This design was run with a modified .lib file in place of the original IHP SG13G2 PDK's. Gate delays, capacitances and power were changed (see the excerpt below), so these are not the results of the original IHP SG13G2. The PDK's .lef, .gds and wire RC files are unchanged.

--- config.mk ---
export PLATFORM = ihp-sg13g2
export DESIGN_NAME = vga_vram_arbiter
export DESIGN_NICKNAME = d
export VERILOG_FILES = /design/src/rtl/vga_pkg.sv /design/src/rtl/vga_wr_fifo.sv /design/src/rtl/vga_vram_arbiter.sv
export SDC_FILE = /design/constraint.sdc
export NUM_CORES = 1
export LEC_CHECK = 0
export BUFFER_PORTS_ARGS = -buffer_cell sg13g2_buf_4
export CORE_MARGIN = 22
export CORE_UTILIZATION = 23
export CTS_BUF_LIST = sg13g2_buf_4
export CTS_CLUSTER_DIAMETER = 30
export DETAILED_ROUTE_END_ITERATION = 16
export LIB_FILES = /design/modified/sg13g2_stdcell_typ_1p20V_25C.lib
export PLACE_DENSITY = 0.38
export SYNTH_ARGS = -nofsm -noshare
export SYNTH_HDL_FRONTEND = slang
export SYNTH_HIERARCHICAL = 1
export SYNTH_SLANG_ARGS = --single-unit
--- constraint.sdc ---
create_clock -name clk_50MHz -period 1.5 [get_ports clk_50MHz]
set_clock_uncertainty 0.1 [all_clocks]
set_input_delay 0.225 -clock clk_50MHz [delete_from_list [all_inputs] [get_ports clk_50MHz]]
set_output_delay 0.225 -clock clk_50MHz [all_outputs]
set_load 0.1 [all_outputs]
--- src/rtl/vga_pkg.sv ---
// Shared constants and types for the VGA video-RAM path.
// Frame geometry, bus widths, grant encoding and the write-request record.
package vga_pkg;
    localparam int H_RES        = 640;
    localparam int V_RES        = 480;
    localparam int FRAME_PIXELS = H_RES * V_RES;
    localparam int ADDR_W       = 19;
    localparam int DATA_W       = 8;

    typedef enum logic [1:0] {
        GNT_NONE,
        GNT_READ,
        GNT_WRITE
    } grant_t;

    typedef struct packed {
        logic [ADDR_W-1:0] addr;
        logic [DATA_W-1:0] data;
    } wr_req_t;
endpackage

--- src/rtl/vga_wr_fifo.sv ---
// 4-deep write-request FIFO carrying {addr, data}.
// Latency: an entry pushed at t is visible at the head from t+1 (no bypass).
// Backpressure: push ignored when full; full/empty come from registered occupancy.
module vga_wr_fifo
    import vga_pkg::*;
(
    input  logic    clk_50MHz,
    input  logic    clear,
    input  logic    push,
    input  wr_req_t push_dat,
    input  logic    pop,
    output wr_req_t pop_dat,
    output logic    full,
    output logic    empty
);
    wr_req_t    slots [4];
    logic [1:0] wr_ptr;
    logic [1:0] rd_ptr;
    logic [2:0] count;
    logic       push_ok;
    logic       pop_ok;

    assign full    = (count == 3'd4);
    assign empty   = (count == 3'd0);
    assign push_ok = push && !full;
    assign pop_ok  = pop && !empty;
    assign pop_dat = slots[rd_ptr];

    always_ff @(posedge clk_50MHz) begin
        if (push_ok)
            slots[wr_ptr] <= push_dat;
    end

    always_ff @(posedge clk_50MHz) begin
        if (clear) begin
            wr_ptr <= '0;
            rd_ptr <= '0;
            count  <= '0;
        end else begin
            if (push_ok)
                wr_ptr <= wr_ptr + 2'd1;
            if (pop_ok)
                rd_ptr <= rd_ptr + 2'd1;
            count <= count + 3'(push_ok) - 3'(pop_ok);
        end
    end
endmodule

--- src/rtl/vga_vram_arbiter.sv ---
// Arbitrates single-port VRAM between display pixel fetch and buffered drawing writes.
// Latency: read pix_en -> pix_valid 3 clocks; write handshake -> mem_we 2 clocks minimum.
// Backpressure: wr_ready drops when the 4-entry FIFO is full or clear is high; reads never stall.
module vga_vram_arbiter
    import vga_pkg::*;
(
    input  logic              clk_50MHz,
    input  logic              clear,
    input  logic              pix_en,
    input  logic [9:0]        h_count,
    input  logic [9:0]        v_count,
    input  logic              bright,
    input  logic              wr_valid,
    input  logic [ADDR_W-1:0] wr_addr,
    input  logic [DATA_W-1:0] wr_data,
    output logic              wr_ready,
    output logic              wr_err,
    output logic              mem_en,
    output logic              mem_we,
    output logic [ADDR_W-1:0] mem_addr,
    output logic [DATA_W-1:0] mem_wdata,
    input  logic [DATA_W-1:0] mem_rdata,
    output logic [DATA_W-1:0] pix_data,
    output logic              pix_valid,
    output logic              frame_start
);
    grant_t            gnt;
    wr_req_t           head;
    logic              fifo_full;
    logic              fifo_empty;
    logic              push;
    logic              frame_sync;
    logic              in_range;
    logic [ADDR_W-1:0] rd_addr;
    logic [ADDR_W-1:0] rd_cur;
    logic              tag_issue;
    logic              tag_data;

    assign wr_ready   = !fifo_full && !clear;
    assign push       = wr_valid && wr_ready;
    assign frame_sync = pix_en && (h_count == 10'd0) && (v_count == 10'd0);
    // A read landing on the frame-sync pixel fetches address 0, not the stale counter.
    assign rd_cur     = frame_sync ? '0 : rd_addr;
    assign in_range   = head.addr < ADDR_W'(FRAME_PIXELS);

    always_comb begin
        gnt = GNT_NONE;
        if (pix_en && bright)
            gnt = GNT_READ;
        else if (!fifo_empty)
            gnt = GNT_WRITE;
    end

    vga_wr_fifo u_wr_fifo (
        .clk_50MHz (clk_50MHz),
        .clear     (clear),
        .push      (push),
        .push_dat  ('{addr: wr_addr, data: wr_data}),
        .pop       (gnt == GNT_WRITE),
        .pop_dat   (head),
        .full      (fifo_full),
        .empty     (fifo_empty)
    );

    always_ff @(posedge clk_50MHz) begin
        if (clear) begin
            mem_en      <= 1'b0;
            mem_we      <= 1'b0;
            mem_addr    <= '0;
            mem_wdata   <= '0;
            wr_err      <= 1'b0;
            frame_start <= 1'b0;
            pix_data    <= '0;
            pix_valid   <= 1'b0;
            rd_addr     <= '0;
            tag_issue   <= 1'b0;
            tag_data    <= 1'b0;
        end else begin
            mem_en      <= 1'b0;
            mem_we      <= 1'b0;
            wr_err      <= 1'b0;
            frame_start <= frame_sync;
            tag_issue   <= 1'b0;
            tag_data    <= tag_issue;
            pix_valid   <= tag_data;
            if (tag_data)
                pix_data <= mem_rdata;

            case (gnt)
                GNT_READ: begin
                    mem_en    <= 1'b1;
                    mem_addr  <= rd_cur;
                    tag_issue <= 1'b1;
                    rd_addr   <= (rd_cur == ADDR_W'(FRAME_PIXELS - 1)) ? '0 : rd_cur + ADDR_W'(1);
                end
                GNT_WRITE: begin
                    // Out-of-range requests are consumed but never reach the RAM.
                    if (in_range) begin
                        mem_en    <= 1'b1;
                        mem_we    <= 1'b1;
                        mem_addr  <= head.addr;
                        mem_wdata <= head.data;
                    end else begin
                        wr_err <= 1'b1;
                    end
                end
                default: ;
            endcase

            if (frame_sync && gnt != GNT_READ)
                rd_addr <= '0;
        end
    end
endmodule
--- ihp-sg13g2_excerpts/config.mk ---
# Some lines of ihp-sg13g2/config.mk
# A value set with ?= is a default, which the design's own settings replace.
export DONT_USE_CELLS += \
sg13g2_lgcp_1 \
sg13g2_sighold \
sg13g2_slgcp_1 \
sg13g2_dfrbp_2
export IO_PLACER_V ?= Metal2
export IO_PLACER_H ?= Metal3
export CORE_MARGIN ?= 17.5
export PLACE_DENSITY ?= 0.65
export MIN_ROUTING_LAYER    ?= Metal2
export MAX_ROUTING_LAYER    ?= Metal5
--- ihp-sg13g2_excerpts/tech.lef ---
# Some lines of ihp-sg13g2/lef/sg13g2_tech.lef
LAYER Metal1
  TYPE ROUTING ;
  DIRECTION HORIZONTAL ;
  PITCH 0.42 ;
  WIDTH 0.16 ;
END Metal1
LAYER Metal2
  TYPE ROUTING ;
  DIRECTION VERTICAL ;
  PITCH 0.48 ;
  WIDTH 0.20 ;
END Metal2
LAYER Metal3
  TYPE ROUTING ;
  DIRECTION HORIZONTAL ;
  PITCH 0.42 ;
  WIDTH 0.20 ;
END Metal3
LAYER Metal4
  TYPE ROUTING ;
  DIRECTION VERTICAL ;
  PITCH 0.48 ;
  WIDTH 0.20 ;
END Metal4
LAYER Metal5
  TYPE ROUTING ;
  DIRECTION HORIZONTAL ;
  PITCH 0.42 ;
  WIDTH 0.20 ;
END Metal5
# Some lines of ihp-sg13g2/lef/sg13g2_stdcell.lef
SITE CoreSite
  CLASS CORE ;
  SIZE 0.48 BY 3.78 ;
END CoreSite
--- ihp-sg13g2_excerpts/setRC.tcl ---
# Some lines of ihp-sg13g2/setRC.tcl
# Resistance in kohm and capacitance in pF, per um of wire. Final timing uses extracted values instead.
set_layer_rc -layer Metal2 -resistance 2.53519E-03 -capacitance 1.69121E-04
set_layer_rc -layer Metal3 -resistance 1.54329E-03 -capacitance 1.82832E-04
set_layer_rc -layer Metal4 -resistance 6.31424E-04 -capacitance 1.66454E-04
set_layer_rc -layer Metal5 -resistance 6.84051E-04 -capacitance 8.57431E-05
set_wire_rc -signal -resistance 2.07259E-03 -capacitance 1.73072E-04
set_wire_rc -clock -resistance 2.48603E-03 -capacitance 1.44812E-04
--- ihp-sg13g2_excerpts/modified/cells.lib ---
/* modified .lib (not the original values) */
/* An excerpt, not the whole library; the values are the modified ones that the flow read. It holds,
   for a selection of cell families, the type with the most instances after synthesis (run 1). It
   also covers part of the worst setup path after layout (run 1). Delay tables are given for some
   arcs of that path, cut to the rows and columns near its slews and loads. Where several tables fit
   an arc's edges, the slowest sets its delay; tables that set no delay on this path are left out.
   Further tables are examples, with their first few index points only. Other cells, attributes and
   tables are omitted. */
/* /design/modified/sg13g2_stdcell_typ_1p20V_25C.lib (modified) */
library (sg13g2_stdcell_typ_1p20V_25C) {
  delay_model : table_lookup;
  capacitive_load_unit (1,pf);
  leakage_power_unit : "1pW";
  time_unit : "1ns";
  voltage_unit : "1V";
  input_threshold_pct_fall : 50;
  input_threshold_pct_rise : 50;
  nom_voltage : 1.2;
  output_threshold_pct_fall : 50;
  output_threshold_pct_rise : 50;
  slew_lower_threshold_pct_fall : 20;
  slew_lower_threshold_pct_rise : 20;
  slew_upper_threshold_pct_fall : 80;
  slew_upper_threshold_pct_rise : 80;
  power_lut_template (POWER_7x7ds1) {
    variable_1 : input_transition_time;
    variable_2 : total_output_net_capacitance;
  }
  lu_table_template (TIMING_DELAY_7x7ds1) {
    variable_1 : input_net_transition;
    variable_2 : total_output_net_capacitance;
  }
  power_lut_template (passive_POWER_7x1ds1) {
    variable_1 : input_transition_time;
  }
  cell (sg13g2_a221oi_1) {
    area : 14.5152;
    cell_leakage_power : 88.3994;
    pin (Y) {
      direction : "output";
      function : "!((A1*A2)+(B1*B2)+C1)";
      timing () {
        related_pin : "A1";
        timing_sense : negative_unate;
        timing_type : combinational;
        when : "(A2 * B1 * !B2 * !C1)";
        cell_rise (TIMING_DELAY_7x7ds1) {
          index_1 ("0.0186, 0.0966");
          index_2 ("0.001, 0.0234");
          values ( \
            "0.0758209, 0.218219", \
            "0.0959473, 0.239838" \
          );
        }
      }
    }
    pin (A1) {
      direction : "input";
      capacitance : 0.00252157;
    }
    pin (A2) {
      direction : "input";
      capacitance : 0.0025521;
    }
    pin (B1) {
      direction : "input";
      capacitance : 0.00248585;
    }
    pin (B2) {
      direction : "input";
      capacitance : 0.0025675;
    }
    pin (C1) {
      direction : "input";
      capacitance : 0.00242752;
    }
  }
  cell (sg13g2_and2_1) {
    area : 9.072;
    cell_leakage_power : 103.208;
    pin (X) {
      direction : "output";
      function : "(A*B)";
      timing () {
        related_pin : "A";
        timing_sense : positive_unate;
        timing_type : combinational;
        cell_rise (TIMING_DELAY_7x7ds1) {
          index_1 ("0.0186, 0.0966");
          index_2 ("0.001, 0.0234, 0.039");
          values ( \
            "0.0742532, 0.151292, 0.200239", \
            "0.110306, 0.188434, 0.237297" \
          );
        }
      }
    }
    pin (A) {
      direction : "input";
      capacitance : 0.00231373;
    }
    pin (B) {
      direction : "input";
      capacitance : 0.00230787;
    }
  }
  cell (sg13g2_buf_1) {
    area : 7.2576;
    cell_leakage_power : 46.3331;
    pin (X) {
      direction : "output";
      function : "A";
      timing () {
        related_pin : "A";
        timing_sense : positive_unate;
        timing_type : combinational;
        cell_rise (TIMING_DELAY_7x7ds1) {
          index_1 ("0.0186, 0.0966, 0.174, 0.3294");
          index_2 ("0.0648, 0.108, 0.18, 0.3");
          values ( \
            "0.133875, 0.203562, 0.319706, 0.513108", \
            "0.15352, 0.223314, 0.339402, 0.532991", \
            "0.166042, 0.235742, 0.352006, 0.545355", \
            "0.184322, 0.253941, 0.370092, 0.56362" \
          );
        }
      }
    }
    pin (A) {
      direction : "input";
      capacitance : 0.00219549;
    }
  }
  cell (sg13g2_dfrbpq_1) {
    area : 48.9888;
    cell_leakage_power : 275.679;
    pin (Q) {
      direction : "output";
      function : "IQ";
      timing () {
        related_pin : "CLK";
        timing_sense : non_unate;
        timing_type : rising_edge;
        cell_rise (TIMING_DELAY_7x7ds1) {
          index_1 ("0.0186, 0.0966");
          index_2 ("0.001, 0.0234");
          values ( \
            "0.173506, 0.245927", \
            "0.21521, 0.288269" \
          );
        }
      }
    }
    pin (CLK) {
      direction : "input";
      capacitance : 0.00221574;
      internal_power () {
        rise_power (passive_POWER_7x1ds1) {
          index_1 ("0.0186, 0.0966");
          values ( \
            "0.0100526, 0.00970106" \
          );
        }
      }
    }
    pin (D) {
      direction : "input";
      capacitance : 0.0011357;
    }
    pin (RESET_B) {
      direction : "input";
      capacitance : 0.00406933;
    }
    ff (IQ,IQN) {
      clear : "RESET_B'";
      clocked_on : "CLK";
      next_state : "D";
    }
  }
  cell (sg13g2_inv_1) {
    area : 5.4432;
    cell_leakage_power : 25.8313;
    pin (Y) {
      direction : "output";
      function : "!(A)";
      timing () {
        related_pin : "A";
        timing_sense : negative_unate;
        timing_type : combinational;
        cell_rise (TIMING_DELAY_7x7ds1) {
          index_1 ("0.0186, 0.0966");
          index_2 ("0.001, 0.0234");
          values ( \
            "0.0180969, 0.0747093", \
            "0.0350534, 0.112094" \
          );
        }
      }
    }
    pin (A) {
      direction : "input";
      capacitance : 0.00220794;
    }
  }
  cell (sg13g2_mux2_1) {
    area : 18.144;
    cell_leakage_power : 88.682;
    pin (X) {
      direction : "output";
      function : "(!S*A0)+(S*A1)";
      internal_power () {
        related_pin : "S";
        rise_power (POWER_7x7ds1) {
          index_1 ("0.0186, 0.0966");
          index_2 ("0.001, 0.0234");
          values ( \
            "0.00544606, 0.00567442", \
            "0.00539126, 0.00560804" \
          );
        }
      }
    }
    pin (A0) {
      direction : "input";
      capacitance : 0.00314202;
    }
    pin (A1) {
      direction : "input";
      capacitance : 0.00325961;
    }
    pin (S) {
      direction : "input";
      capacitance : 0.00570685;
    }
  }
  cell (sg13g2_mux4_1) {
    area : 38.1024;
    pin (X) {
      direction : "output";
      function : "(A0*(!S0*!S1))+(A1*(S0*!S1))+(A2*(!S0*S1))+(A3*(S0*S1))";
      timing () {
        related_pin : "S0";
        timing_sense : negative_unate;
        timing_type : combinational;
        when : "(A2 * !A3 * S1)";
        cell_fall (TIMING_DELAY_7x7ds1) {
          index_1 ("0.174, 0.3294");
          index_2 ("0.001, 0.0234, 0.039");
          values ( \
            "0.225926, 0.296148, 0.330858", \
            "0.258258, 0.328314, 0.362882" \
          );
        }
      }
    }
    pin (A0) {
      direction : "input";
      capacitance : 0.00314411;
    }
    pin (A1) {
      direction : "input";
      capacitance : 0.00311851;
    }
    pin (A2) {
      direction : "input";
      capacitance : 0.00314259;
    }
    pin (A3) {
      direction : "input";
      capacitance : 0.00321238;
    }
    pin (S0) {
      direction : "input";
      capacitance : 0.00932112;
    }
    pin (S1) {
      direction : "input";
      capacitance : 0.0056704;
    }
  }
  cell (sg13g2_nand2_1) {
    area : 7.2576;
    cell_leakage_power : 43.8726;
    pin (Y) {
      direction : "output";
      function : "!(A*B)";
      timing () {
        related_pin : "A";
        timing_sense : negative_unate;
        timing_type : combinational;
        cell_rise (TIMING_DELAY_7x7ds1) {
          index_1 ("0.0186, 0.0966");
          index_2 ("0.001, 0.0234");
          values ( \
            "0.013858, 0.0529848", \
            "0.0266604, 0.0790029" \
          );
        }
      }
    }
    pin (A) {
      direction : "input";
      capacitance : 0.00230874;
    }
    pin (B) {
      direction : "input";
      capacitance : 0.0023825;
    }
  }
  cell (sg13g2_nor2_1) {
    area : 7.2576;
    cell_leakage_power : 47.2664;
    pin (Y) {
      direction : "output";
      function : "!(A+B)";
      internal_power () {
        related_pin : "B";
        rise_power (POWER_7x7ds1) {
          index_1 ("0.0186, 0.0966, 0.174");
          index_2 ("0.001, 0.0234, 0.039");
          values ( \
            "0.00133116, 0.00158014, 0.00158163", \
            "0.00128145, 0.00142919, 0.00145036", \
            "0.00137328, 0.00141601, 0.00142736" \
          );
        }
      }
    }
    pin (A) {
      direction : "input";
      capacitance : 0.00234132;
    }
    pin (B) {
      direction : "input";
      capacitance : 0.00224768;
    }
  }
  cell (sg13g2_nor3_1) {
    area : 9.072;
    pin (Y) {
      direction : "output";
      function : "!(A+B+C)";
      timing () {
        related_pin : "B";
        timing_sense : negative_unate;
        timing_type : combinational;
        cell_fall (TIMING_DELAY_7x7ds1) {
          index_1 ("0.0966, 0.174");
          index_2 ("0.001, 0.0234, 0.039");
          values ( \
            "0.0355394, 0.0789856, 0.101902", \
            "0.045687, 0.101571, 0.128412" \
          );
        }
      }
    }
    pin (A) {
      direction : "input";
      capacitance : 0.00231845;
    }
    pin (B) {
      direction : "input";
      capacitance : 0.00232714;
    }
    pin (C) {
      direction : "input";
      capacitance : 0.00223205;
    }
  }
  cell (sg13g2_o21ai_1) {
    area : 9.072;
    cell_leakage_power : 55.7216;
    pin (Y) {
      direction : "output";
      function : "!((A1+A2)*B1)";
      timing () {
        related_pin : "A1";
        timing_sense : negative_unate;
        timing_type : combinational;
        cell_rise (TIMING_DELAY_7x7ds1) {
          index_1 ("0.0186, 0.0966");
          index_2 ("0.001, 0.0234, 0.039");
          values ( \
            "0.0541416, 0.181138, 0.268097", \
            "0.0772321, 0.207386, 0.294574" \
          );
        }
      }
    }
    pin (A1) {
      direction : "input";
      capacitance : 0.00293325;
    }
    pin (A2) {
      direction : "input";
      capacitance : 0.00290632;
    }
    pin (B1) {
      direction : "input";
      capacitance : 0.00279238;
    }
  }
  cell (sg13g2_or3_1) {
    area : 12.7008;
    cell_leakage_power : 68.2769;
    pin (X) {
      direction : "output";
      function : "(A+B+C)";
      timing () {
        related_pin : "A";
        timing_sense : positive_unate;
        timing_type : combinational;
        cell_rise (TIMING_DELAY_7x7ds1) {
          index_1 ("0.0186, 0.0966");
          index_2 ("0.001, 0.0234");
          values ( \
            "0.0490629, 0.10047", \
            "0.0801359, 0.131843" \
          );
        }
      }
    }
    pin (A) {
      direction : "input";
      capacitance : 0.00233481;
    }
    pin (B) {
      direction : "input";
      capacitance : 0.00227487;
    }
    pin (C) {
      direction : "input";
      capacitance : 0.00216277;
    }
  }
  cell (sg13g2_tiehi) {
    area : 7.2576;
    cell_leakage_power : 20.9038;
    pin (L_HI) {
      direction : "output";
      function : "1";
    }
  }
  cell (sg13g2_xor2_1) {
    area : 14.5152;
    cell_leakage_power : 138.613;
    pin (X) {
      direction : "output";
      function : "(A^B)";
      timing () {
        related_pin : "A";
        timing_sense : non_unate;
        timing_type : combinational;
        cell_rise (TIMING_DELAY_7x7ds1) {
          index_1 ("0.0186, 0.0966, 0.174");
          index_2 ("0.001, 0.0234");
          values ( \
            "0.0599007, 0.19448", \
            "0.0890864, 0.228242", \
            "0.106947, 0.256663" \
          );
        }
      }
    }
    pin (A) {
      direction : "input";
      capacitance : 0.00430895;
    }
    pin (B) {
      direction : "input";
      capacitance : 0.00385171;
    }
  }
}
(results with the modified .lib)
### Word level (Yosys, flattened, before mapping)

Memories as Yosys holds them, arrays and structs flattened. A register that Yosys moved wholly into a read port is not among the register bits.
Cells that the tools add are included.
Widths: inputs -> output; s select.

| word-level totals | value |
|---|---|
| flip-flop bits (word level) | 68 |
| RAM bits | 108 |
| bits of input ports | 60 |
| output and inout port bits | 41 |
| memories | 1 |

| cells by class | value |
|---|---|
| add/subtract/negate cells | 5 |
| magnitude comparators | 1 |
| eq/ne operators | 6 |
| mux-type cells | 14 |
| bitwise logic cells | 1 |
| reduce and logical (&&, ||, !) cells | 19 |

Memory list:

| name | depth | width | rd ports | clocked after memory_dff | write ports | RTL line | text |
|---|---|---|---|---|---|---|---|
| u_wr_fifo.slots | 4 | 27 | 1 | 1 | 1 | vga_wr_fifo.sv:16 | `wr_req_t slots [4];` |

Operator list:

| operator | number |
|---|---|
| $mux 19 | 3 |
| $pmux 19 s2 | 1 |
| $logic_not 10->1 | 2 |
| $add 19x1->19 const B | 1 |
| $eq 19x19->1 const B | 1 |
| $lt 19x19->1 const B | 1 |
| $logic_and 1x1->1 | 8 |
| $mux 2 | 4 |
| $mux 1 | 5 |
| $add 2x1->2 const B | 2 |
| $reduce_and 2->1 | 2 |
| $reduce_or 2->1 | 2 |
| $add 3x1->3 | 1 |
| $eq 3x3->1 const B | 1 |
| $logic_not 1->1 | 3 |
| $logic_not 3->1 | 1 |
| $sub 3x1->3 | 1 |
| $eq 2x1->1 const B | 1 |
| $eq 2x2->1 const B | 1 |
| $ne 2x1->1 const B | 1 |
| $ne 2x2->1 const B | 1 |
| $pmux 1 s2 | 1 |
| $reduce_bool 2->1 | 1 |
| $not 1->1 | 1 |

### Longest topological paths before layout

Gate-level depths: netlist (run 1).

| depth | value |
|---|---|
| depth after elaboration | 7 |
| gate-level depth with buffers | 11 |

### Hierarchy

Netlist (run 1), hierarchy kept.

By module, submodules not included:

| module | instances | cells each | area an instance (sq um) | sequential area each (sq um) |
|---|---|---|---|---|
| vga_wr_fifo | 1 | 321 | 9598.2 | 5731.7 |
| vga_vram_arbiter | 1 | 290 | 5279.9 | 2988.3 |

### Worst setup path before layout (run 1)

Ideal clock, no wire load.

| path | value |
|---|---|
| path type | reg2reg |
| start point | register u_wr_fifo.count[0] |
| end point | memory u_wr_fifo/slots[0][0] (netlist name) |
| library setup time | 0.133 ns |
| data arrival time | 1.350 ns |
| setup slack | -0.083 ns |
| stages on the path, launching flop included | 11 |
| buffers on the path | 3 |
| period minus slack after synthesis | 1.583 ns |
| cells stage by stage | dfrbpq_1 -> nand2b_2 -> nor2_1 -> nor2_1 -> and2_1 -> o21ai_1 -> buf_4 -> nor3_1 -> buf_4 -> buf_8 -> mux2_1 |

| between the ends | value |
|---|---|
| longest elaborated chain between the ends | 7 |

Ends and longest elaborated chain:

| item | RTL line | text |
|---|---|---|
| start: declaration | vga_wr_fifo.sv:19 | `logic [2:0] count;` |
| start signal: assignment | vga_wr_fifo.sv:44 | `count <= count + 3'(push_ok) - 3'(pop_ok);` |
| $eq 3x3->1 | vga_wr_fifo.sv:23 | `assign full = (count == 3'd4);` |
| net fifo_full | vga_vram_arbiter.sv:29 | `logic fifo_full;` |
| $logic_not 1->1 | vga_vram_arbiter.sv:39 | `assign wr_ready = !fifo_full && !clear;` |
| $logic_and 1x1->1 | vga_vram_arbiter.sv:39 |  |
| net wr_ready | vga_vram_arbiter.sv:16 | `output logic wr_ready,` |
| $logic_and 1x1->1 | vga_vram_arbiter.sv:40 | `assign push = wr_valid && wr_ready;` |
| net push | vga_vram_arbiter.sv:31 | `logic push;` |
| $logic_and 1x1->1 | vga_wr_fifo.sv:25 | `assign push_ok = push && !full;` |
| $mux 1 | vga_wr_fifo.sv:30 | `if (push_ok)` |
| $mux 1 (implied by the code) | vga_wr_fifo.sv:31 | `slots[wr_ptr] <= push_dat;` |
| end: declaration | vga_wr_fifo.sv:16 |  |

The timed path passes the listed nets, and every way through them passes these cells.

### Use of the excerpt's cells after synthesis (run 1)

Instances and area:

| cell | number | total area (sq um) |
|---|---|---|
| dfrbpq_1 | 178 | 8720.0 |
| mux2_1 | 118 | 2141.0 |
| nor2_1 | 47 | 341.1 |
| mux4_1 | 27 | 1028.8 |
| nor3_1 | 24 | 217.7 |
| a221oi_1 | 21 | 304.8 |
| buf_1 | 20 | 145.2 |
| nand2_1 | 16 | 116.1 |
| and2_1 | 10 | 90.7 |
| xor2_1 | 9 | 130.6 |
| o21ai_1 | 9 | 81.6 |
| inv_1 | 7 | 38.1 |
| or3_1 | 4 | 50.8 |
| tiehi | 2 | 14.5 |
| other types (19) | 119 | 1456.9 |
| all cells | 611 | 14878.0 |

### Slew, load and delay along the final worst setup path (run 1)

Extracted parasitics: loads include the wires, and delays are computed at the effective capacitance, not at the whole load.

| start of the path | value |
|---|---|
| path type | reg2reg |
| launch clock arrival | 0.2112 ns |

Arc by arc:

| cell | pins | edges | wire delay to the input (ns) | input slew (ns) | output load (pF) | cell delay (ns) | output arrival (ns) |
|---|---|---|---|---|---|---|---|
| dfrbpq_1 | CLK -> Q | rise -> rise | 0.0000 | 0.0231 | 0.0126 | 0.2135 | 0.4248 |
| buf_1 | A -> X | rise -> rise | 0.0000 | 0.0667 | 0.0739 | 0.1583 | 0.5831 |
| buf_1 | A -> X | rise -> rise | 0.0019 | 0.1760 | 0.1173 | 0.2489 | 0.8339 |
| mux4_1 | S0 -> X | rise -> fall | 0.0003 | 0.2778 | 0.0159 | 0.2940 | 1.1282 |
| a221oi_1 | A1 -> Y | fall -> rise | 0.0005 | 0.0719 | 0.0148 | 0.1781 | 1.3068 |
| nor3_1 | B -> Y | rise -> fall | 0.0003 | 0.1732 | 0.0021 | 0.0482 | 1.3553 |

| end of the path | value |
|---|---|
| data arrival time | 1.3553 ns |
| data required time | 1.4820 ns |
| setup slack | 0.1267 ns |

(results with the modified .lib)
==> metrics.log, run 1 <==
[metrics] die width: 298 um
[metrics] weighted congestion at the end of routability-driven global placement: 0.525
[metrics] status: finished, violations left
[metrics] Resized Gates After CTS: 0
[metrics] number of buffers between clock root and the deepest sink: 3
[metrics] clock tree from TritonCTS: built
[metrics] Slew Limit Headroom: 88.9%
[metrics] root buffer selected by CTS: sg13g2_buf_4
[metrics] minimum hold slack: 0.0699 ns
[metrics] Critical Path Most Common Cell: sg13g2_buf_1
[metrics] Switch Pwr: 0.00191 W
[metrics] area overhead of the layout relative to synthesis: 25.5%
[metrics] number of well taps: 0
[metrics] post-placement setup slack: 0.0683 ns
[metrics] drt drc: 0
[metrics] HPWL Detailed: 24400 um
[metrics] net switching share of the total power: 19.6%
[metrics] Internal: 0.00786 W
[metrics] total power divided by cell area: 523 nW/um^2
[metrics] violations in the final reports: fanout limit
[metrics] average size of a mapped cell: 24.4 um^2
[metrics] final-report setup violation count: 0
[metrics] die area: 89000 um^2
[metrics] number of global-route vias before repair: 6069
[metrics] number of nets with antenna violations after detailed routing: 0
[metrics] number of flip-flops and latches in the synthesized netlist: 178
[metrics] maximum level of the CTS H-tree: 5
[metrics] CP Data Arrival Time: 1.36 ns
[metrics] pins over their fanout limit: 1
[metrics] clock network latency to the later pin of the worst-skew pair: 0.22 ns
[metrics] reported max-cap violation count: 0
[metrics] leakage power: 1090 nW
[metrics] ANT cells: 0
[metrics] number of top-level pins: 101
[metrics] total global-route track usage: 4.75%
[metrics] Worst-path clk slew: 0.02 ns
[metrics] total count of hold-check failures in the final report: 0
[metrics] overflow left after global routing: 0
[metrics] portion of total power attributed to combinational logic: 9.7%
[metrics] Port-buffer cells: 100
[metrics] biggest cell delay along the critical path: 0.29 ns
[metrics] # clock sinks: 178
[metrics] initial standard-cell utilization of the core: 23.1%
[metrics] sequential area share after synthesis: 58.6%
[metrics] cell chain of the critical path: buf_1, buf_1, mux4_1, a221oi_1, nor3_1
[metrics] number of different library cells in the post-synthesis netlist: 33
[metrics] path class of the lowest-slack min-delay path: in2reg
[metrics] required time of the critical path: 1.48 ns
[metrics] Seq pwr share: 70.7%
[metrics] CP max FO: 8
[metrics] setup_tns: 0 ns
[metrics] synthesized area: 14900 um^2
[metrics] total number of nets in the final design: 1044
[metrics] number of antenna violations at the first check in global routing: 0
[metrics] pin count of the biggest net entering global routing: 17
[metrics] element type at the critical path start: flip-flop
[metrics] clock network power share: 19.6%
[metrics] drt via density: 5.37
[metrics] Max Transition Viols Final: 0
[metrics] Final WS setup: 0.127 ns
[metrics] slowest CP cell: sg13g2_mux4_1
[metrics] Pre-Repair DR Iteration Count: 4
[metrics] Routed wire per std cell: 31.5 um
[metrics] post-synthesis cell count: 611
[metrics] RSZ-0062 raised after global routing: no
[metrics] maximum vdd ir drop: 4.45 mV
[metrics] class of the most critical setup path: reg2reg
[metrics] total number of vias: 5352
[metrics] final period demand of the worst path: 1.37 ns
[metrics] die height: 298 um
[metrics] DR iter-0 viols: 132
[metrics] layout cell share with drive strength beyond 1: 17.3%
[metrics] post-route clock period utilization: 91.6%
[metrics] number of buffers created by CTS: 49
[metrics] floorplan row count: 67
[metrics] slew at the pin closest to its max-slew limit: 0.278 ns
[metrics] WL final: 31400 um
[metrics] maximum clock frequency: 728 MHz
[metrics] first-pass GRT wire length: 46400 um
[metrics] area inside the core boundary: 64300 um^2
[metrics] count of yosys warnings during synthesis: 4
[metrics] Worst Setup End Kind: flip-flop
[final timing paths]
path / slack (ns) / cells after the start / end / from
hold reg to reg: 0.15 / 1 / tag_data / tag_issue
setup / recovery: 0.13 / 5 / mem_addr[7] / flip-flop
hold / removal: 0.07 / 3 / tag_issue / bright
setup reg to reg: 0.13 / 5 / mem_addr[7] / flip-flop
[Yosys cell counts]
cell	instances	area share, %
sg13g2_a21o_1	3	0.26
sg13g2_a21oi_1	18	1.1
sg13g2_a221oi_1	21	2.0
sg13g2_a22oi_1	1	0.073
sg13g2_and2_1	10	0.61
sg13g2_and3_1	4	0.34
sg13g2_and4_1	3	0.29
sg13g2_and4_2	2	0.22
sg13g2_buf_1	20	0.98
sg13g2_buf_16	2	0.61
sg13g2_buf_2	2	0.12
sg13g2_buf_4	6	0.59
sg13g2_buf_8	9	1.4
sg13g2_dfrbpq_1	178	59
sg13g2_inv_1	7	0.26
sg13g2_mux2_1	118	14
sg13g2_mux4_1	27	6.9
sg13g2_nand2_1	16	0.78
sg13g2_nand2b_1	11	0.67
sg13g2_nand2b_2	1	0.098
sg13g2_nand3_1	9	0.55
sg13g2_nand3b_1	4	0.34
sg13g2_nand4_1	7	0.51
sg13g2_nor2_1	47	2.3
sg13g2_nor2b_1	21	1.3
sg13g2_nor3_1	24	1.5
sg13g2_nor4_1	7	0.51
sg13g2_o21ai_1	9	0.55
sg13g2_or2_1	2	0.12
sg13g2_or3_1	4	0.34
sg13g2_tiehi	2	0.098
sg13g2_xnor2_1	7	0.68
sg13g2_xor2_1	9	0.88
[worst max-delay path: cells and delay by family, from the launching register on]
family                 cells  cell delay (ns)
buffers and inverters      2             0.41
multiplexers               1             0.29
flip-flops                 1             0.21
AO/OA/AOI/OAI              1             0.18
AND/OR/NAND/NOR            1             0.05
[cells by family after synthesis]
kind of cell	count (synthesis)	share of synthesized area [%]
xor+xnor	16	1.56
simple gates	172	10.4
buf+inv	46	3.98
compound gates	52	4.02
flops	178	58.6
mux	145	21.3
other cells	2	0.0976
[layout make-up]
| class | count | area [um^2] |
|---|---|---|
| fill | 4249 | 45600 |
| sequential | 178 | 8720 |
| multi-input combinational | 385 | 5560 |
| timing repair buffer | 185 | 2280 |
| tie | 178 | 1290 |
| clock buffer | 49 | 711 |
| clock inverter | 14 | 76.2 |
| inverter | 7 | 38.1 |
[stage by stage]
stage          power (W)  instance area [um^2]  instances  util (%)
6_report         0.00977                 18700        996      29.0
5_1_grt           0.0103                 18700        996      29.0
4_1_cts          0.00990                 18600        988      28.8
3_5_place_dp     0.00791                 17700        922      27.5
3_3_place_gp     0.00792                 17700        922      27.5
2_1_floorplan    0.00751                 16200        787         -
[routing by layer]
layer	wire length [um]	vias to the layer above	global-route usage, %	part of all wire [%]
Metal4	52	0	0	0.17
Metal1	-	2969	-	-
Metal2	16500	2367	11.2	52
Metal5	0	-	0	0
Metal3	14900	16	8.11	47
[flip-flops by register name, summed over array words and instances (netlist names), named ones only]
signal and cells:
rd_addr 19, u_wr_fifo/wr_ptr 2, mem_wdata 8, mem_we 1, mem_en 1, tag_data 1
mem_addr 19, wr_err 1, frame_start 1, pix_data 8, tag_issue 1, u_wr_fifo/rd_ptr 2
u_wr_fifo/slots 108, u_wr_fifo/count 3, pix_valid 1
[cells in the final DEF, fill, tap and decap left out, drive strengths merged]
master,instances
o21ai,9
nor2,47
xor2,9
or3,4
nor4,7
a21oi,18
nand2,16
a221oi,21
nand2b,12
mux2,118
buf,225
nand3b,4
nand3,9
a21o,3
and3,4
a22oi,1
and2,10
dfrbpq,178
mux4,27
and4,5
nand4,7
dlygate4sd3,9
nor2b,21
inv,21
or2,2
xnor2,7
nor3,24
tiehi,178
[timing repair]
| action | CTS | global route |
|---|---|---|
| hold buffers | 3 | 6 |
| endpoints found under the hold margin | 3 | 6 |
| setup endpoints to repair | 0 | 4 |
| setup buffers | 0 | 2 |
[power groups by stage]
stage	clock, W	combinational (W)	sequential, W
global placement	0	0.000940	0.00698
detailed placement	0	0.000946	0.00696
floorplan	0	0.000472	0.00704
finish	0.00192	0.000946	0.00691
CTS	0.00202	0.000958	0.00692
global route	0.00223	0.00106	0.00696
Power figures use the tool's default switching activity.
==> run 2: changes to the inputs <==
Settings changed: ABC_AREA set to 0, CORE_UTILIZATION 23 to 25, PLACE_DENSITY 0.38 to 0.4.
(results with the modified .lib)
==> run 2 against run 1 <==
Against the previous run: the flow still finishes with violations (fanout limit); wire length is 4.1% lower; sequential share of layout area is 0.51 points higher; utilization is 2.3 points higher; die area is 6.8% lower; flip-flop and latch count stayed put; critical endpoint is now rd_addr[15]; critical path depth stayed put; sequential power hardly changed; combinational power is 0.6% lower; fmax is 1.2% lower; power is 0.19% lower.
==> metrics.log, run 2 (synthesis results as in run 1) <==
[metrics] Critical Path Most Common Cell: sg13g2_and4_2
[metrics] busiest layer in global routing: Metal2
[metrics] maximum vdd ir drop: 4.83 mV (+8.5%)
[metrics] HPWL Detailed: 23200 um (-5.0%)
[metrics] register area: 8720 um^2 (unchanged)
[metrics] Final WS setup: 0.110 ns (-0.0168 ns)
[metrics] area taken by multi-input logic gates: 5560 um^2 (unchanged)
[metrics] total global-route track usage: 4.93% (+0.18 points)
[metrics] required time of the critical path: 1.48 ns (about the same)
[metrics] CP Data Arrival Time: 1.37 ns (about the same)
[metrics] total count of hold-check failures in the final report: 0 (unchanged)
[metrics] clock tree from TritonCTS: built
[metrics] slew at the pin closest to its max-slew limit: 0.273 ns (-0.00527 ns)
[metrics] top register by number of flip-flops: u_wr_fifo/slots
[metrics] class of the most critical setup path: reg2reg
[metrics] violations in the final reports: fanout limit
[metrics] Pre-Repair DR Iteration Count: 4 (unchanged)
[metrics] WL final: 30100 um (-4.1%)
[metrics] path class of the lowest-slack min-delay path: in2reg
[metrics] final-report setup violation count: 0 (unchanged)
[metrics] Max Transition Viols Final: 0 (unchanged)
[metrics] Worst Setup End Kind: flip-flop
[metrics] Metal4 Resource Use GR: 0% (unchanged)
[metrics] setup_tns: 0 ns (unchanged)
[metrics] ANT cells: 0 (unchanged)
[metrics] area inside the core boundary: 59000 um^2 (-8.3%)
[metrics] post-detailed-placement cell area: 17700 um^2 (-0.20%)
[metrics] number of buffers between clock root and the deepest sink: 3 (unchanged)
[metrics] reported max-cap violation count: 0 (unchanged)
[metrics] layout cell share with drive strength beyond 1: 17.9% (+0.64 points)
[metrics] number of global-route vias before repair: 6059 (-0.16%)
[metrics] number of top-level pins: 101 (unchanged)
[metrics] slack of the worst reg-to-reg path: 0.11 ns (-0.02 ns)
[metrics] status: finished, violations left
[metrics] leakage power: 967 nW (-11%)
[metrics] number of buffers created by CTS: 49 (unchanged)
[metrics] Worst-path clk slew: 0.02 ns (about the same)
[metrics] first-pass GRT wire length: 45200 um (-2.5%)
[metrics] area overhead of the layout relative to synthesis: 24.1%
[metrics] maximum clock frequency: 719 MHz (-1.2%)
[metrics] biggest cell delay along the critical path: 0.27 ns (-0.02 ns)
[metrics] cts hold-fix bufs: 0 (-3)
[metrics] fill cell total of the finished layout: 3853 (-9.3%)
[metrics] die area: 82900 um^2 (-6.8%)
[metrics] number of well taps: 0 (unchanged)
[metrics] pins over their fanout limit: 1 (unchanged)
[metrics] drt via density: 5.41 (+0.62%)
[metrics] cell chain of the critical path: and4_1, and4_2, and4_2, and3_1, nor3_1
[metrics] number of antenna violations at the first check in global routing: 0 (unchanged)
[metrics] CP max FO: 5 (-3)
[metrics] total power divided by cell area: 528 nW/um^2 (+0.91%)
[metrics] fin util: 31.3% (+2.3 points)
[metrics] number of nets with antenna violations after detailed routing: 0 (unchanged)
[metrics] RSZ-0062 raised after global routing: no
[metrics] floorplan row count: 64 (-4.5%)
[metrics] die height: 288 um (-3.5%)
[metrics] Routed wire per std cell: 30.6 um (-2.8%)
[metrics] post-placement setup slack: 0.0718 ns (+0.00352 ns)
[metrics] drt drc: 0 (unchanged)
[metrics] weighted congestion at the end of routability-driven global placement: 0.479 (-8.8%)
[metrics] root buffer selected by CTS: sg13g2_buf_4
[metrics] global routing usage on Metal2: 11.2% (+0.027 points)
[metrics] maximum level of the CTS H-tree: 5 (unchanged)
[metrics] # clock sinks: 178 (unchanged)
[metrics] area of all placed cells without fillers: 18500 um^2 (-1.1%)
[metrics] total number of nets in the final design: 1031 (-1.2%)
[metrics] final period demand of the worst path: 1.39 ns (+0.0168 ns)
[metrics] die width: 288 um (-3.5%)
[metrics] global-route track usage on Metal3: 8.75% (+0.64 points)
[metrics] leading cell types in the layout, fill and taps excluded: sg13g2_dfrbpq_1 (178), sg13g2_tiehi (178), sg13g2_buf_4 (152), sg13g2_mux2_1 (118), sg13g2_buf_1 (49)
[metrics] pin count of the biggest net entering global routing: 17 (unchanged)
[metrics] post-route clock period utilization: 92.7% (+1.1 points)
[metrics] top flop regs: u_wr_fifo/slots x108, mem_addr x19, rd_addr x19
[metrics] overflow left after global routing: 0 (unchanged)
[metrics] number of setup buffers added after CTS: 0 (unchanged)
[metrics] initial standard-cell utilization of the core: 25.2% (+2.1 points)
[metrics] clock network latency to the later pin of the worst-skew pair: 0.21 ns (about the same)
[metrics] element type at the critical path start: flip-flop
[metrics] Port-buffer cells: 100 (unchanged)
[metrics] slowest CP cell: sg13g2_and4_2
[metrics] Slew Limit Headroom: 89.1% (+0.21 points)
[metrics] total number of vias: 5315 (-0.69%)
[metrics] number of flip-flops under the largest register name: 108 (unchanged)
[metrics] DR iter-0 viols: 194 (+47%)
run 2: cell count changes in the layout (fill, tap and decap cells not counted), sizes merged:
cell / before / now
buf: 225 / 221
dlygate4sd3: 9 / 0
run 2: power by group:
| part | total [W] | switching [W] | internal (W) |
|---|---|---|---|
| clock network | 0.00192 | 0.00112 | 0.000797 |
| logic | 0.000940 | 0.000542 | 0.000398 |
| registers | 0.00689 | 0.000239 | 0.00665 |
| total | 0.00975 | 0.00190 | 0.00785 |
run 2: worst paths after layout:
kind / start / endpoint / cells after the start
worst max-delay path: rd_addr[1] / rd_addr[15] / 5
worst min-delay path: mem_rdata[7] / pix_data[7] / 3
worst max register to register: rd_addr[1] / rd_addr[15] / 5
worst min register to register: tag_issue / tag_data / 1
run 2: critical path, delay by kind of cell (launching register included):
family	cells	cell delay, ns
DFF	1	0.24
and+or+nand+nor	5	0.93
run 2: stage by stage:
| step | hold slack (ns) | cells | total power [W] |
|---|---|---|---|
| after detailed placement | 0.148 | 920 | 0.00790 |
| final | 0.0342 | 983 | 0.00975 |
| after global placement | 0.147 | 920 | 0.00791 |
| after floorplan | 0.141 | 787 | 0.00751 |
| after CTS | 0.00875 | 983 | 0.00988 |
| after global routing | 0.00483 | 983 | 0.0102 |
run 2: what timing repair did:
| item | CTS | global route |
|---|---|---|
| resized for setup | 0 | 1 |
| setup endpoints to repair | 0 | 8 |
| endpoints found under the hold margin | 0 | 0 |
run 2: area by class of cell:
cell class / count / area share, %
tie cells: 178 / 6.99
clock inverters: 14 / 0.413
clock buffers: 49 / 3.85
multi-input cells: 385 / 30.1
flip-flops and latches: 178 / 47.2
repair buffers: 172 / 11.2
inverters: 7 / 0.206
run 2: layer usage:
layer	wire, um	part of all wire, %
Metal2	15100	50
Metal4	10	0.033
Metal3	15000	50
Metal5	0	0
==> run 3: changes to the inputs <==
==> constraint.sdc (replaced) <==
create_clock -name clk_50MHz -period 1.4 [get_ports clk_50MHz]
set_clock_uncertainty 0.1 [all_clocks]
set_input_delay 0.21 -clock clk_50MHz [delete_from_list [all_inputs] [get_ports clk_50MHz]]
set_output_delay 0.21 -clock clk_50MHz [all_outputs]
set_load 0.02 [all_outputs]
(results with the modified .lib)
==> run 3 against run 2 <==
Against the previous run: the flow still finishes with violations (fanout limit); non-clock buffer count up 23; combinational power down 7.0%; critical path depth up 3; register-to-register slack worse by 0.02 ns; die area unchanged; clock power up 7%; sequential share of layout area down 0.98 points; wire length up 1.5%; final cell count up 2.3%; fmax up 5.8%; critical endpoint is now mem_wdata[2].
==> metrics.log, run 3 (synthesis results as in run 1) <==
[metrics] top register by number of flip-flops: u_wr_fifo/slots
[metrics] Metal3 WL: 15000 um (+0.25%)
[metrics] clock network power share: 19.9% (+0.2 points)
[metrics] Seq pwr share: 71.6% (+0.9 points)
[metrics] overflow left after global routing: 0 (unchanged)
[metrics] worst-case reg-to-reg path depth: 8 (+3)
[metrics] RSZ-0062 raised after global routing: yes
[metrics] hold path cells: 3 (unchanged)
[metrics] layout cell share with drive strength beyond 1: 18.9% (+0.98 points)
[metrics] total count of hold-check failures in the final report: 0 (unchanged)
[metrics] number of global-route vias before repair: 6070 (+0.18%)
[metrics] maximum clock frequency: 761 MHz (+5.8%)
[metrics] WL final: 30500 um (+1.5%)
[metrics] Port-buffer cells: 100 (unchanged)
[metrics] element type at the critical path start: flip-flop
[metrics] non-filler instance count after layout: 1006 (+2.3%)
[metrics] Worst Setup End Kind: flip-flop
[metrics] worst-case hold path end point: pix_data[2]
[metrics] most frequent standard cell in the layout excluding fill and tap cells: sg13g2_tiehi
[metrics] number of flip-flops under the largest register name: 108 (unchanged)
[metrics] r2r endpoint: mem_wdata[2]
[metrics] top flop regs: u_wr_fifo/slots x108, mem_addr x19, rd_addr x19
[metrics] weighted congestion at the end of routability-driven global placement: 0.479 (about the same)
[metrics] initial standard-cell utilization of the core: 25.2% (unchanged)
[metrics] HPWL Detailed: 23300 um (+0.75%)
[metrics] number of buffers created by CTS: 49 (unchanged)
[metrics] leading cell types in the layout, fill and taps excluded: sg13g2_tiehi (178), sg13g2_dfrbpq_1 (177), sg13g2_buf_4 (155), sg13g2_mux2_1 (118), sg13g2_buf_1 (59)
[metrics] net switching share of the total power: 18.2% (-1.3 points)
[metrics] path class of the lowest-slack min-delay path: in2reg
[metrics] die width: 288 um (unchanged)
[metrics] fin util: 32.0% (+0.67 points)
[metrics] Max Transition Viols Final: 0 (unchanged)
[metrics] Internal: 0.00844 W (+7.5%)
[metrics] floorplan row count: 64 (unchanged)
[metrics] total global-route track usage: 4.99% (+0.057 points)
[metrics] Metal4 WL post-DR: 70 um (+600%)
[metrics] Pre-Repair DR Iteration Count: 4 (unchanged)
[metrics] number of nets with antenna violations after detailed routing: 0 (unchanged)
[metrics] Slew Limit Headroom: 88.3% (-0.80 points)
[metrics] fill cell total of the finished layout: 3832 (-0.55%)
[metrics] CP Data Arrival Time: 1.29 ns (-0.08 ns)
[metrics] drt drc: 0 (unchanged)
[metrics] slack of the worst reg-to-reg path: 0.09 ns (-0.02 ns)
[metrics] final-report setup violation count: 0 (unchanged)
[metrics] die area: 82900 um^2 (unchanged)
[metrics] clock tree from TritonCTS: built
[metrics] area inside the core boundary: 59000 um^2 (unchanged)
[metrics] drt via density: 5.37 (-0.71%)
[metrics] Final WS setup: 0.0863 ns (-0.0236 ns)
[metrics] number of buffers between clock root and the deepest sink: 3 (unchanged)
[metrics] class of the most critical setup path: reg2reg
[metrics] pin count of the biggest net entering global routing: 17 (unchanged)
[metrics] reported max-cap violation count: 0 (unchanged)
[metrics] CP max FO: 8 (+3)
[metrics] Metal2 WL: 15500 um (+2.3%)
[metrics] post-placement setup slack: -0.0315 ns (-0.103 ns)
[metrics] DR iter-0 viols: 177 (-8.8%)
[metrics] # clock sinks: 178 (unchanged)
[metrics] die height: 288 um (unchanged)
[metrics] number of well taps: 0 (unchanged)
[metrics] number of top-level pins: 101 (unchanged)
[metrics] portion of total power attributed to combinational logic: 8.5% (-1.1 points)
[metrics] number of antenna violations at the first check in global routing: 0 (unchanged)
[metrics] ANT cells: 0 (unchanged)
[metrics] area overhead of the layout relative to synthesis: 26.8%
[metrics] post-route clock period utilization: 93.8% (+1.2 points)
[metrics] Worst-path clk slew: 0.03 ns (about the same)
[metrics] leakage power: 963 nW (-0.43%)
[metrics] slew at the pin closest to its max-slew limit: 0.293 ns (+0.0201 ns)
[metrics] total number of nets in the final design: 1054 (+2.2%)
[metrics] first-pass GRT wire length: 45400 um (+0.42%)
[metrics] status: finished, violations left
[metrics] clock network latency to the later pin of the worst-skew pair: 0.21 ns (about the same)
[metrics] final period demand of the worst path: 1.31 ns (-0.0764 ns)
[metrics] Switch Pwr: 0.00187 W (-1.4%)
[metrics] root buffer selected by CTS: sg13g2_buf_4
[metrics] total number of vias: 5401 (+1.6%)
[metrics] required time of the critical path: 1.38 ns (-0.10 ns)
[metrics] violations in the final reports: fanout limit
[metrics] total power divided by cell area: 547 nW/um^2 (+3.6%)
[metrics] total placed cells including tap cells: 931 (+1.2%)
[metrics] Routed wire per std cell: 30.4 um (-0.82%)
[metrics] worst hold path startpoint: mem_rdata[2]
[metrics] maximum vdd ir drop: 4.44 mV (-7.9%)
[metrics] maximum level of the CTS H-tree: 5 (unchanged)
[metrics] pins over their fanout limit: 1 (unchanged)
[run 3: cell count changes in the layout (fill, tap and decap cells not counted), sizes merged]
cell / delta
dlygate4sd3: +5
buf: +18
[run 3: layout make-up]
type / instances / area [um^2] / share of cell area (%)
tie cells: 178 / 1290 / 6.85
multi-input cells: 385 / 5570 / 29.5
inverters: 7 / 38.1 / 0.202
clock inverters: 14 / 76.2 / 0.404
flip-flops and latches: 178 / 8720 / 46.2
repair buffers: 195 / 2450 / 13.0
clock buffers: 49 / 711 / 3.77
[run 3: worst max path at each step]
stage / from / to / slack [ns]
final: flip-flop / mem_wdata[2] / 0.09
after global routing: flip-flop / mem_wdata[1] / -0.01
after CTS: flip-flop / mem_addr[5] / 0.005
after detailed placement: flip-flop / mem_addr[5] / -0.03
after global placement: flip-flop / mem_addr[14] / 0.02
after floorplan: flip-flop / mem_wdata[0] / 0.009
[run 3: what timing repair did]
item | in CTS | in global routing
pin swaps | 0 | 4
setup endpoints to repair | 12 | 69
setup buffers | 0 | 7
hold buffers | 3 | 2
endpoints found under the hold margin | 3 | 2
cloned | 0 | 0
gates resized for setup | 1 | 6
[run 3: per-stage QoR]
| stage | hold WS, ns | area [um^2] | setup TNS (ns) | total power, W |
|---|---|---|---|---|
| after floorplan | 0.141 | 16200 | 0 | 0.00787 |
| after global placement | 0.145 | 17900 | 0 | 0.00832 |
| after detailed placement | 0.143 | 17900 | -0.273 | 0.00831 |
| after CTS | 0.00174 | 18700 | 0 | 0.0104 |
| after global routing | 0.00109 | 18900 | -0.0355 | 0.0108 |
| final | 0.0268 | 18900 | 0 | 0.0103 |
[run 3: layer usage]
metal	vias up	share of wire (%)	track usage, %
Metal5	-	0	0
Metal4	0	0.23	0
Metal3	20	49	8.84
Metal2	2387	51	11.3
Metal1	2994	-	-
[run 3: power groups by stage]
stage | clock network [W] | logic, W | registers, W
after floorplan | 0 | 0.000501 | 0.00737
after global routing | 0.00239 | 0.00100 | 0.00745
after global placement | 0 | 0.000862 | 0.00746
after CTS | 0.00217 | 0.000880 | 0.00740
final | 0.00205 | 0.000874 | 0.00739
after detailed placement | 0 | 0.000867 | 0.00744
[run 3: worst max-delay path: stages, from the launching register on]
cell and delay, ns:
sg13g2_dfrbpq_2 0.21, sg13g2_buf_8 0.06, sg13g2_mux4_1 0.22, sg13g2_a21o_2 0.12, sg13g2_a21o_1 0.08, sg13g2_a221oi_1 0.14, sg13g2_buf_8 0.08, sg13g2_mux2_1 0.13
sg13g2_nor2b_1 0.04
